File: src/rtl/fsm_pkg.sv
// Shared types for the five-state sequencing controller: state encoding,
// the registered output bundle, and the per-state output decode.
package fsm_pkg;

    typedef enum logic [2:0] {
        IDLE  = 3'd0,
        S1    = 3'd1,
        S2    = 3'd2,
        S3    = 3'd3,
        ERROR = 3'd4
    } state_t;

    typedef struct packed {
        logic err;
        logic n_o1;
        logic o2;
        logic o3;
        logic o4;
    } out_t;

    localparam out_t OUT_IDLE  = '{err: 1'b0, n_o1: 1'b1, o2: 1'b0, o3: 1'b0, o4: 1'b0};
    localparam out_t OUT_S1    = '{err: 1'b0, n_o1: 1'b0, o2: 1'b1, o3: 1'b0, o4: 1'b0};
    localparam out_t OUT_S2    = '{err: 1'b0, n_o1: 1'b1, o2: 1'b1, o3: 1'b1, o4: 1'b0};
    localparam out_t OUT_S3    = '{err: 1'b0, n_o1: 1'b1, o2: 1'b0, o3: 1'b0, o4: 1'b1};
    localparam out_t OUT_ERROR = '{err: 1'b1, n_o1: 1'b1, o2: 1'b0, o3: 1'b0, o4: 1'b0};

    // Unused encodings decode to the IDLE values so recovery is clean.
    function automatic out_t state_outputs(input state_t s);
        out_t o;
        case (s)
            IDLE:    o = OUT_IDLE;
            S1:      o = OUT_S1;
            S2:      o = OUT_S2;
            S3:      o = OUT_S3;
            ERROR:   o = OUT_ERROR;
            default: o = OUT_IDLE;
        endcase
        return o;
    endfunction

endpackage

File: src/rtl/fsm.sv
// Moore controller sequencing i1..i4 through IDLE/S1/S2/S3/ERROR with
// registered, glitch-free state-decoded outputs.
module fsm
    import fsm_pkg::*;
(
    input  logic clk,
    input  logic rst,
    input  logic i1,
    input  logic i2,
    input  logic i3,
    input  logic i4,
    output logic err,
    output logic n_o1,
    output logic o2,
    output logic o3,
    output logic o4
);

    state_t state_q;
    state_t state_d;
    out_t   out_q;
    out_t   out_d;

    // Priority-ordered transitions; first matching condition wins.
    always_comb begin : next_state_logic
        state_d = IDLE;
        case (state_q)
            IDLE: begin
                if (!i1)     state_d = IDLE;
                else if (i2) state_d = S1;
                else if (i3) state_d = S2;
                else         state_d = ERROR;
            end
            S1: begin
                if (!i2)     state_d = S1;
                else if (i3) state_d = S2;
                else if (i4) state_d = S3;
                else         state_d = ERROR;
            end
            S2: begin
                if (i3)      state_d = S2;
                else if (i4) state_d = S3;
                else         state_d = ERROR;
            end
            S3: begin
                if (!i1)     state_d = IDLE;
                else if (i2) state_d = ERROR;
                else         state_d = S3;
            end
            ERROR: begin
                if (i1)      state_d = ERROR;
                else         state_d = IDLE;
            end
            default: state_d = IDLE;
        endcase
    end

    // Outputs are loaded from the next-state decode so they line up with
    // the state register and never see a combinational input path.
    always_comb begin : next_output_logic
        out_d = OUT_IDLE;
        out_d = state_outputs(state_d);
    end

    always_ff @(posedge clk or posedge rst) begin
        if (rst) begin
            state_q <= IDLE;
            out_q   <= OUT_IDLE;
        end else begin
            state_q <= state_d;
            out_q   <= out_d;
        end
    end

    assign err  = out_q.err;
    assign n_o1 = out_q.n_o1;
    assign o2   = out_q.o2;
    assign o3   = out_q.o3;
    assign o4   = out_q.o4;

endmodule

File: config.mk
export PLATFORM = asap7
export DESIGN_NAME = fsm
export DESIGN_NICKNAME = d
export VERILOG_FILES = /design/src/rtl/fsm_pkg.sv /design/src/rtl/fsm.sv
export SDC_FILE = /design/constraint.sdc
export NUM_CORES = 1
export LEC_CHECK = 0
export BUFFER_PORTS_ARGS = -buffer_cell BUFx4_ASAP7_75t_R
export CAP_MARGIN = 20
export CORE_AREA = 1 1 5.1 5.3
export CORNER = BC
export CTS_CLUSTER_SIZE = 14
export DETAILED_ROUTE_END_ITERATION = 8
export DIE_AREA = 0 0 6.1 6.3
export GPL_ROUTABILITY_DRIVEN = 0
export SLEW_MARGIN = 15
export SYNTH_ARGS = -nofsm -noshare
export SYNTH_HDL_FRONTEND = slang
export SYNTH_SLANG_ARGS = --single-unit
File: constraint.sdc
# times in ps, capacitances in fF
create_clock -name clk -period 200 [get_ports clk]
set_input_delay 30 -clock clk [delete_from_list [all_inputs] [get_ports clk]]
set_output_delay 30 -clock clk [all_outputs]
set_load 0.5 [all_outputs]
==> results.ini, run 1 <==
[sta]
tns_ps = 0
worst_slack_ps = 16.9
max_slew_margin = 0.853
drv_slew = 0
hold_ws_ps = 15.6
finalHoldViolCount = 0
fin_crit_ps = 183
fmax_mhz = 5460
finalCritPeriodShare = 0.915
worst_slew_pin_slew_ps = 47.2
rsz0062_at_grt = no
skew_ps = 1.27
setup_viol = 0

[layout]
drive_gt1_frac = 0.344
final_nets = 68
antenna_cells = 0
area_growth_pct = 41.4

[placement]
port_buffers = 10
hpwl_um = 79.2
dp_slack_ps = 18.0

[clock_network]
cts.sinks = 7
worstSkewPairLatency_ps = 27
cts_hold_buf = 0
cts_buffer_depth = 2
root_buffer = BUFx2
cts-buffers-inserted = 3
htree_num_levels = 1
cts_resized = 0
clkTransAtPathRegs_ps = 11
cts_tree = done
cts_setup_buffers = 0

[worst_setup_path]
crit_type = reg2reg
cp-end-kind = flop
cpMaxStageDelayCell = DFFASRHQNx1
critPathMaxStageDelay_ps = 55
cp_max_fo = 6
arrival_ps = 197
path_cells = AND2x4, AND4x1, OA31x2, AOI221x1, XNOR2x2
start_kind = flop
cp_num_buf_inv = 0
cp_data_required_time_ps = 214
path_delay_family = flip-flops

[logic_synthesis]
yosysSeqAreaShare = 0.462
synth_area_leaders = DFFASRHQNx1 46%, AND3x1 7.6%, INVx1 7.6%
ys.flop_type = DFFASRHQNx1
postSynthAreaPerCell_um2 = 0.137
syn_area_um2 = 5.75
yosys_warnings = 1
synth_top_cell_area_share = 0.462
yosysTopAreaCell = DFFASRHQNx1
synth_cells = 42
ys_ff_latch = 7
async_reset_ff_frac = 1.00
ys_types = 18

[routing]
wire_per_inst_um = 1.05
drt_first_pass_iters = 4
ant_nets = 0
drt-total-wl_um = 96
num_vias = 412
drt_iter0_drc = 21
drc_errors = 0
avgViaCountPerCell = 4.53

[floorplan]
rows = 15
initial_core_util = 0.350
io_pins = 11
core_area_um2 = 16.4
fp.dieH_um = 6.30
dieArea_um2 = 38.4
fp.dieW_um = 6.10

[global_routing]
grt_pass1_wl_um = 168
grt_usage = 0.0351
grt_max_degree = 8
grt_overflow = 0
grt_pass1_vias = 412

[min_path]
hp-class = in2async

[pwr]
vdd_drop_max_mv = 5.72
p_leak_uw = 0.00376
p_per_area_mw_per_mm2 = 36500

[run]
cap_violations = 0

[status]
status = finished, final reports clean

[flip-flops by register name, summed over array words and instances, names as in the netlist]
name / count
o3: 1
n_o1: 1
err: 1
o2: 1
o4: 1
state_q: 2
[Yosys cell counts, types with 2 or more instances]
library cell  number
AND2x4             2
AND3x1             5
AND4x1             2
AO21x1             2
AO32x1             2
DFFASRHQNx1        7
INVx1             10
INVx2              2
[kinds of logic after synthesis]
group,count (synthesis),synth area share
AOI/OAI and AO/OA,7,0.170
xor gates and xnor gates,1,0.0279
buffers and inverters,13,0.109
DFF,7,0.462
other,1,0.00761
and+or+nand+nor,13,0.223
[power breakdown]
| group | switching (µW) | internal [µW] |
|---|---|---|
| Sequential | 22.0 | 83.7 |
| Combinational | 57.6 | 87.8 |
| Clock | 19.0 | 26.3 |
| Total | 98.6 | 198 |
[cell usage in the layout, fill, tap and decap left out, drive strengths merged]
cell / synthesis / final
AND2: 2 / 2
AO32: 2 / 2
AO21: 2 / 2
NOR2: 1 / 1
AND4: 2 / 2
DFFASRHQN: 7 / 7
XNOR2: 1 / 1
BUF: 1 / 14
NAND2: 1 / 1
INV: 12 / 12
AO221: 1 / 1
OR3: 1 / 1
OR2: 1 / 1
TIEHI: 1 / 7
AND3: 5 / 5
OA31: 1 / 1
AOI221: 1 / 1
[area by class of cell]
cell class	instances	area, µm²
repair buffers	10	1.02
well taps	30	0.875
flip-flops and latches	7	2.65
inverters	12	0.554
tie cells	7	0.306
multi-input cells	21	2.42
fillers	100	8.28
clock buffers	4	0.292
[layer usage]
layer	vias up	wire (µm)	GRT usage
M1	168	-	-
M2	215	31	0.0696
M3	20	48	0.0602
M4	9	7	0.0183
M5	0	9	0.0272
M6	0	0	0
M7	-	0	0
[final timing paths]
kind | startpoint | endpoint | slack [ps] | cells after the start
setup / recovery | state_q[1] | o2 | 17 | 5
hold / removal | rst | o2 | 16 | 2
setup reg to reg | state_q[1] | o2 | 17 | 5
hold reg to reg | err | state_q[0] | 63 | 1
max in group asynchronous | rst | n_o1 | 159 | 2
min in group clk | i1 | err | 24 | 2
[metrics by stage]
step | utilization | instance area [µm²] | std cells | power (µW)
2_1_floorplan | - | 6.01 | 48 | 216
3_3_place_gp | 0.477 | 7.83 | 87 | 253
3_5_place_dp | 0.477 | 7.83 | 87 | 254
4_1_cts | 0.495 | 8.12 | 91 | 299
5_1_grt | 0.495 | 8.12 | 91 | 309
6_report | 0.495 | 8.12 | 91 | 296
No activity file was read; power rests on OpenSTA's default activity.
==> run 2, diff against run 1 <==
Settings changed: CELL_PAD_IN_SITES_DETAIL_PLACEMENT set to 0, CELL_PAD_IN_SITES_GLOBAL_PLACEMENT set to 1, PLACE_DENSITY_LB_ADDON set to 0.1.
Clock period 200 ps to 190 ps, I/O delays scaled along.
==> run 2 against run 1 <==
- sequential share of layout area did not move
- first-iteration DRC count fell by 71%
- power up 5.9%
- clock-buffer cell count did not move
- clock skew is 0.064 ps lower
- highest routed layer unchanged
==> results.ini, run 2 (same netlist as run 1, synthesis figures left out) <==
[layout]
top_register = state_q
drive_gt1_frac = 0.344  ; unchanged
stdcell_area_um2 = 8.12  ; unchanged
antenna_cells = 0  ; unchanged
final_nets = 68  ; unchanged
area_growth_pct = 41.4  ; unchanged
layout_common_cells = 10 x INVx1, 10 x BUFx4, 7 x DFFASRHQNx1, 7 x TIEHIx1, 5 x AND3x1
largest_reg_flops = 2  ; unchanged

[global_routing]
grt_pass1_wl_um = 170  ; +1.2%
grt_max_degree = 8  ; unchanged
grt_usage = 0.0372  ; +0.00211
grt_pass1_vias = 411  ; -0.24%
grt_overflow = 0  ; unchanged

[clock_network]
htree_num_levels = 1  ; unchanged
worstSkewPairLatency_ps = 27  ; about the same
cts_resized = 0  ; unchanged
cts.sinks = 7  ; unchanged
cts_tree = done
cts_setup_buffers = 0  ; unchanged
clkTransAtPathRegs_ps = 11  ; about the same
root_buffer = BUFx2
cts_hold_buf = 0  ; unchanged
cts_buffer_depth = 2  ; unchanged
cts-buffers-inserted = 3  ; unchanged

[sta]
skew_ps = 1.21  ; -0.0637 ps
setup_viol = 0  ; unchanged
hold_ws_ps = 14.5  ; -1.15 ps
tns_ps = 0  ; unchanged
finalCritPeriodShare = 0.959  ; +0.0431
worst_slack_ps = 7.87  ; -9.03 ps
finalHoldViolCount = 0  ; unchanged
fmax_mhz = 5490  ; +0.53%
worst_slew_pin_slew_ps = 44.7  ; -2.46 ps
drv_slew = 0  ; unchanged
fin_crit_ps = 182  ; -0.965 ps
rsz0062_at_grt = no
max_slew_margin = 0.860  ; +0.00768

[worst_setup_path]
cp-startpoint = state_q[0]
rr_startpoint = state_q[0]
crit_path_frequent_cell = AND2x4
cp_data_required_time_ps = 204  ; -10 ps
reg2reg_setup_slack_ps = 8  ; -9 ps
arrival_ps = 196  ; about the same
path_cells = AND2x4, AND4x1, OA31x2, AOI221x1, INVx2, AND2x4
crit_end = o4
start_kind = flop
cp_max_fo = 5  ; -1
r2r_end = o4
critPathMaxStageDelay_ps = 54  ; about the same
r2r_cells = 6  ; +1
cp-end-kind = flop
cpMaxStageDelayCell = DFFASRHQNx1
crit_type = reg2reg

[routing]
avgViaCountPerCell = 4.75  ; +4.9%
drt_first_pass_iters = 2  ; -2
wire_per_inst_um = 1.12  ; +6.2%
ant_nets = 0  ; unchanged
drc_errors = 0  ; unchanged
drt-total-wl_um = 102  ; +6.3%
num_vias = 432  ; +4.9%
drt_iter0_drc = 6  ; -71%

[pwr]
p_total_uw = 314  ; +5.9%
p_per_area_mw_per_mm2 = 38600  ; +5.9%
vdd_drop_max_mv = 7.58  ; +32%
p_leak_uw = 0.00376  ; about the same

[floorplan]
io_pins = 11  ; unchanged
rows = 15  ; unchanged
fp.dieH_um = 6.30  ; unchanged
initial_core_util = 0.350  ; unchanged
fp.dieW_um = 6.10  ; unchanged
dieArea_um2 = 38.4  ; unchanged
core_area_um2 = 16.4  ; unchanged

[placement]
hpwl_um = 86.7  ; +9.5%
dp_slack_ps = 7.35  ; -10.6 ps
port_buffers = 10  ; unchanged
dpl_cell_area_um2 = 7.83  ; unchanged

[status]
status = finished, final reports clean

[min_path]
hp-class = in2async

[run]
cap_violations = 0  ; unchanged

==> run 2: cell type report <==
class / instances / area [µm²]
multi-input cells: 21 / 2.42
well taps: 30 / 0.875
repair buffers: 10 / 1.02
inverters: 12 / 0.554
fillers: 95 / 8.28
tie cells: 7 / 0.306
clock buffers: 4 / 0.292
flip-flops and latches: 7 / 2.65
==> run 2: worst min-delay path by stage <==
stage,from,cells past startpoint,slack (ps),to
3_5_place_dp,rst,2,43,o3
5_1_grt,rst,2,15,state_q[1]
4_1_cts,rst,2,15,state_q[1]
2_1_floorplan,rst,1,26,err
3_3_place_gp,rst,2,43,err
6_report,rst,2,14,o4
==> run 2: per-stage QoR <==
| stage | cells | utilization |
|---|---|---|
| 2_1_floorplan | 48 | - |
| 3_5_place_dp | 87 | 0.477 |
| 5_1_grt | 91 | 0.495 |
| 3_3_place_gp | 87 | 0.477 |
| 4_1_cts | 91 | 0.495 |
| 6_report | 91 | 0.495 |
==> run 2: report_power, final <==
| group | total (µW) | internal [µW] | switching [µW] |
|---|---|---|---|
| sequential | 112 | 88.0 | 24.1 |
| combinational | 154 | 92.4 | 61.2 |
| clock | 48.1 | 27.7 | 20.5 |
| total | 314 | 208 | 106 |
==> run 2: per-layer routing <==
metal	wire length, µm	vias up	part of all wire	track usage
M7	0	-	0	0
M6	0	0	0	0
M5	6	0	0.059	0.0239
M4	10	13	0.098	0.0229
M3	52	24	0.51	0.0692
M2	32	227	0.31	0.0684
M1	-	168	-	-
==> run 2: worst max-delay path: cells and delay by family, from the launching register on <==
kind | cells | cell delay [ps]
flip-flops | 1 | 54
AND/OR/NAND/NOR | 3 | 58
buffers and inverters | 1 | 12
AO/OA/AOI/OAI | 2 | 42
==> run 3, diff against run 2 <==
Settings changed: ABC_AREA set to 1, CORE_AREA 1 1 5.1 5.3 to unset, CORE_UTILIZATION set to 41, DIE_AREA 0 0 6.1 6.3 to unset.
==> run 3 against run 2 <==
- critical path depth is 1 lower
- register-to-register slack better by 21 ps
- first-iteration DRC count is 100% lower
- die area is 1.6% higher
- synthesized cell count is 33% higher
- fmax is 13% higher
- worst setup slack better by 21 ps
- routed wire length is 2.0% lower
==> results.ini, run 3 <==
[placement]
hpwl_um = 86.1  ; -0.69%
place_inst = 100  ; +15%
port_buffers = 10  ; unchanged
dpl_cell_area_um2 = 9.27  ; +18%

[sta]
skew_ps = 0.753  ; -0.453 ps
finalCritPeriodShare = 0.847  ; -0.111
fin_crit_ps = 161  ; -21.2 ps
drv_slew = 0  ; unchanged
tns_ps = 0  ; unchanged
worst_slew_pin_slew_ps = 50.3  ; +5.55 ps
rsz0062_at_grt = no
setup_viol = 0  ; unchanged
finalHoldViolCount = 0  ; unchanged
fmax_mhz = 6210  ; +13%
max_slew_margin = 0.843  ; -0.0173

[pwr]
switching_share = 0.418  ; +0.0806
p_switching_uw = 130  ; +23%
power.share.clock = 0.155  ; +0.002
p_total_uw = 312  ; -0.45%
p_int_uw = 182  ; -13%
p_seq_frac = 0.341  ; -0.016
comb_power_share = 0.504  ; +0.015
p_per_area_mw_per_mm2 = 32700  ; -15%
p_leak_uw = 0.00453  ; +20%
vdd_drop_max_mv = 6.21  ; -18%

[floorplan]
dieArea_um2 = 39.1  ; +1.6%
fp.dieW_um = 6.25  ; +2.5%
rows = 15  ; unchanged
fp.dieH_um = 6.25  ; -0.79%
core_area_um2 = 17.1  ; +4.0%
initial_core_util = 0.434  ; +0.0839
io_pins = 11  ; unchanged

[layout]
final_common_cell = NOR2x1
fillers = 104  ; +9.5%
stdcell_area_um2 = 9.56  ; +18%
area_growth_pct = 29.1
multi_input_area_um2 = 3.88  ; +60%
seq_area_um2 = 2.65  ; unchanged
top_register = state_q
final_nets = 81  ; +19%
final_cells = 104  ; +14%
antenna_cells = 0  ; unchanged
largest_reg_flops = 2  ; unchanged
drive_gt1_frac = 0.284  ; -0.0605
layout_common_cells = 14 x NOR2x1, 10 x BUFx4, 7 x INVx1, 7 x DFFASRHQNx1, 7 x TIEHIx1

[clock_network]
htree_num_levels = 1  ; unchanged
cts-buffers-inserted = 3  ; unchanged
worstSkewPairLatency_ps = 27  ; about the same
cts_buffer_depth = 2  ; unchanged
cts_setup_buffers = 0  ; unchanged
cts_resized = 0  ; unchanged
cts.sinks = 7  ; unchanged
cts_hold_buf = 0  ; unchanged
clkTransAtPathRegs_ps = 11  ; about the same
cts_tree = done
root_buffer = BUFx2

[logic_synthesis]
yosysTopAreaCell = DFFASRHQNx1
syn_area_um2 = 7.41  ; +29%
postSynthAreaPerCell_um2 = 0.132  ; -3.3%
synth_area_leaders = DFFASRHQNx1 36%, NOR2x1 17%, NAND3x1 11%
synth_top_cell_area_share = 0.358  ; -0.104
yosys_warnings = 1  ; unchanged
ys_ff_latch = 7  ; unchanged
yosysSeqAreaShare = 0.358  ; -0.104
yosysMostFrequentCell = NOR2x1
async_reset_ff_frac = 1.00  ; unchanged
ys.flop_type = DFFASRHQNx1
ys_types = 16  ; -2
synth_commonest_cells = 14 x NOR2x1, 7 x DFFASRHQNx1, 7 x INVx1, 6 x NAND2x1, 5 x NAND3x1
synth_cells = 56  ; +33%

[routing]
wire_per_inst_um = 0.962  ; -14%
num_vias = 474  ; +9.7%
ant_nets = 0  ; unchanged
drt-total-wl_um = 100  ; -2.0%
drt_first_pass_iters = 1  ; -1
avgViaCountPerCell = 4.56  ; -4.0%
drt_iter0_drc = 0  ; -6
drc_errors = 0  ; unchanged

[worst_setup_path]
arrival_ps = 175  ; -22 ps
path_delay_family = simple AND/OR/NAND/NOR gates
cp-end-kind = flop
cp_data_required_time_ps = 204  ; about the same
cp_max_fo = 5  ; unchanged
path_cells = NAND3x1, NOR2x1, NOR2x1, NAND2x2, XOR2x1
start_kind = flop
cpMaxStageDelayCell = DFFASRHQNx1
reg2reg_setup_slack_ps = 29  ; +21 ps
cp_num_buf_inv = 0  ; -1
critPathMaxStageDelay_ps = 60  ; +5 ps
crit_type = reg2reg
crit_path_frequent_cell = NOR2x1

[min_path]
hp-class = in2async

[global_routing]
grt_pass1_vias = 441  ; +7.3%
grt_pass1_wl_um = 173  ; +1.8%
grt_overflow = 0  ; unchanged
grt_usage = 0.0386  ; +0.00135
grt_max_degree = 8  ; unchanged

[status]
status = finished, final reports clean

[run]
cap_violations = 0  ; unchanged

-- run 3: cell count changes after synthesis, moves of 3 or more --
| cell | change |
|---|---|
| AND3x1 | -4 |
| INVx1 | -3 |
| NAND2x1 | +5 |
| NAND3x1 | +5 |
| NOR2x1 | +13 |
-- run 3: cells by family (layout without fill, tap and decap cells) --
kind of cell    count (synthesis)  count (layout)  share of synthesized area
compound gates                  4               4                     0.0709
other cells                     1               7                    0.00591
xor+xnor                        1               1                     0.0236
flops                           7               7                      0.358
buf+inv                        13              25                      0.112
simple gates                   30              30                      0.429
-- run 3: path summary, 6_finish.rpt --
check	startpoint	endpoint	cells after the start
min	rst	o2	2
min reg2reg	state_q[0]	err	3
min in group clk	i1	err	3
max reg2reg	err	o2	5
max	err	o2	5
max in group asynchronous	rst	n_o1	2
-- run 3: area by class of cell --
cell class,instances,share of cell area
clock buffer,4,0.0305
timing repair buffer,10,0.107
multi-input combinational,35,0.405
inverter,11,0.0564
sequential,7,0.277
tap,30,0.0915
tie,7,0.0320
-- run 3: routing by layer --
layer  track usage  routed length [µm]
M7               0                   0
M2          0.0705                  39
M4          0.0255                   7
M5          0.0261                   8
M3          0.0702                  45
M6               0                   0
-- run 3: worst register-to-register path: stages, from the launching register on --
cell and delay [ps]:
DFFASRHQNx1 60, NAND3x1 34, NOR2x1 16, NOR2x1 14
NAND2x2 12, XOR2x1 11
-- run 3: power by group through the flow --
stage | Sequential (µW) | Combinational (µW) | Clock, µW
detailed placement | 108 | 158 | 0
CTS | 107 | 159 | 48.9
global placement | 107 | 159 | 0
floorplan | 99.7 | 133 | 0
global route | 108 | 165 | 50.9
finish | 107 | 157 | 48.3
-- run 3: metrics by stage --
step | setup WS, ps | hold slack [ps] | utilization
global route | 23.4 | 14.4 | 0.561
floorplan | 38.9 | 25.9 | -
global placement | 30.5 | 42.5 | 0.544
finish | 29.0 | 14.3 | 0.561
detailed placement | 31.3 | 42.6 | 0.544
CTS | 29.2 | 14.6 | 0.561
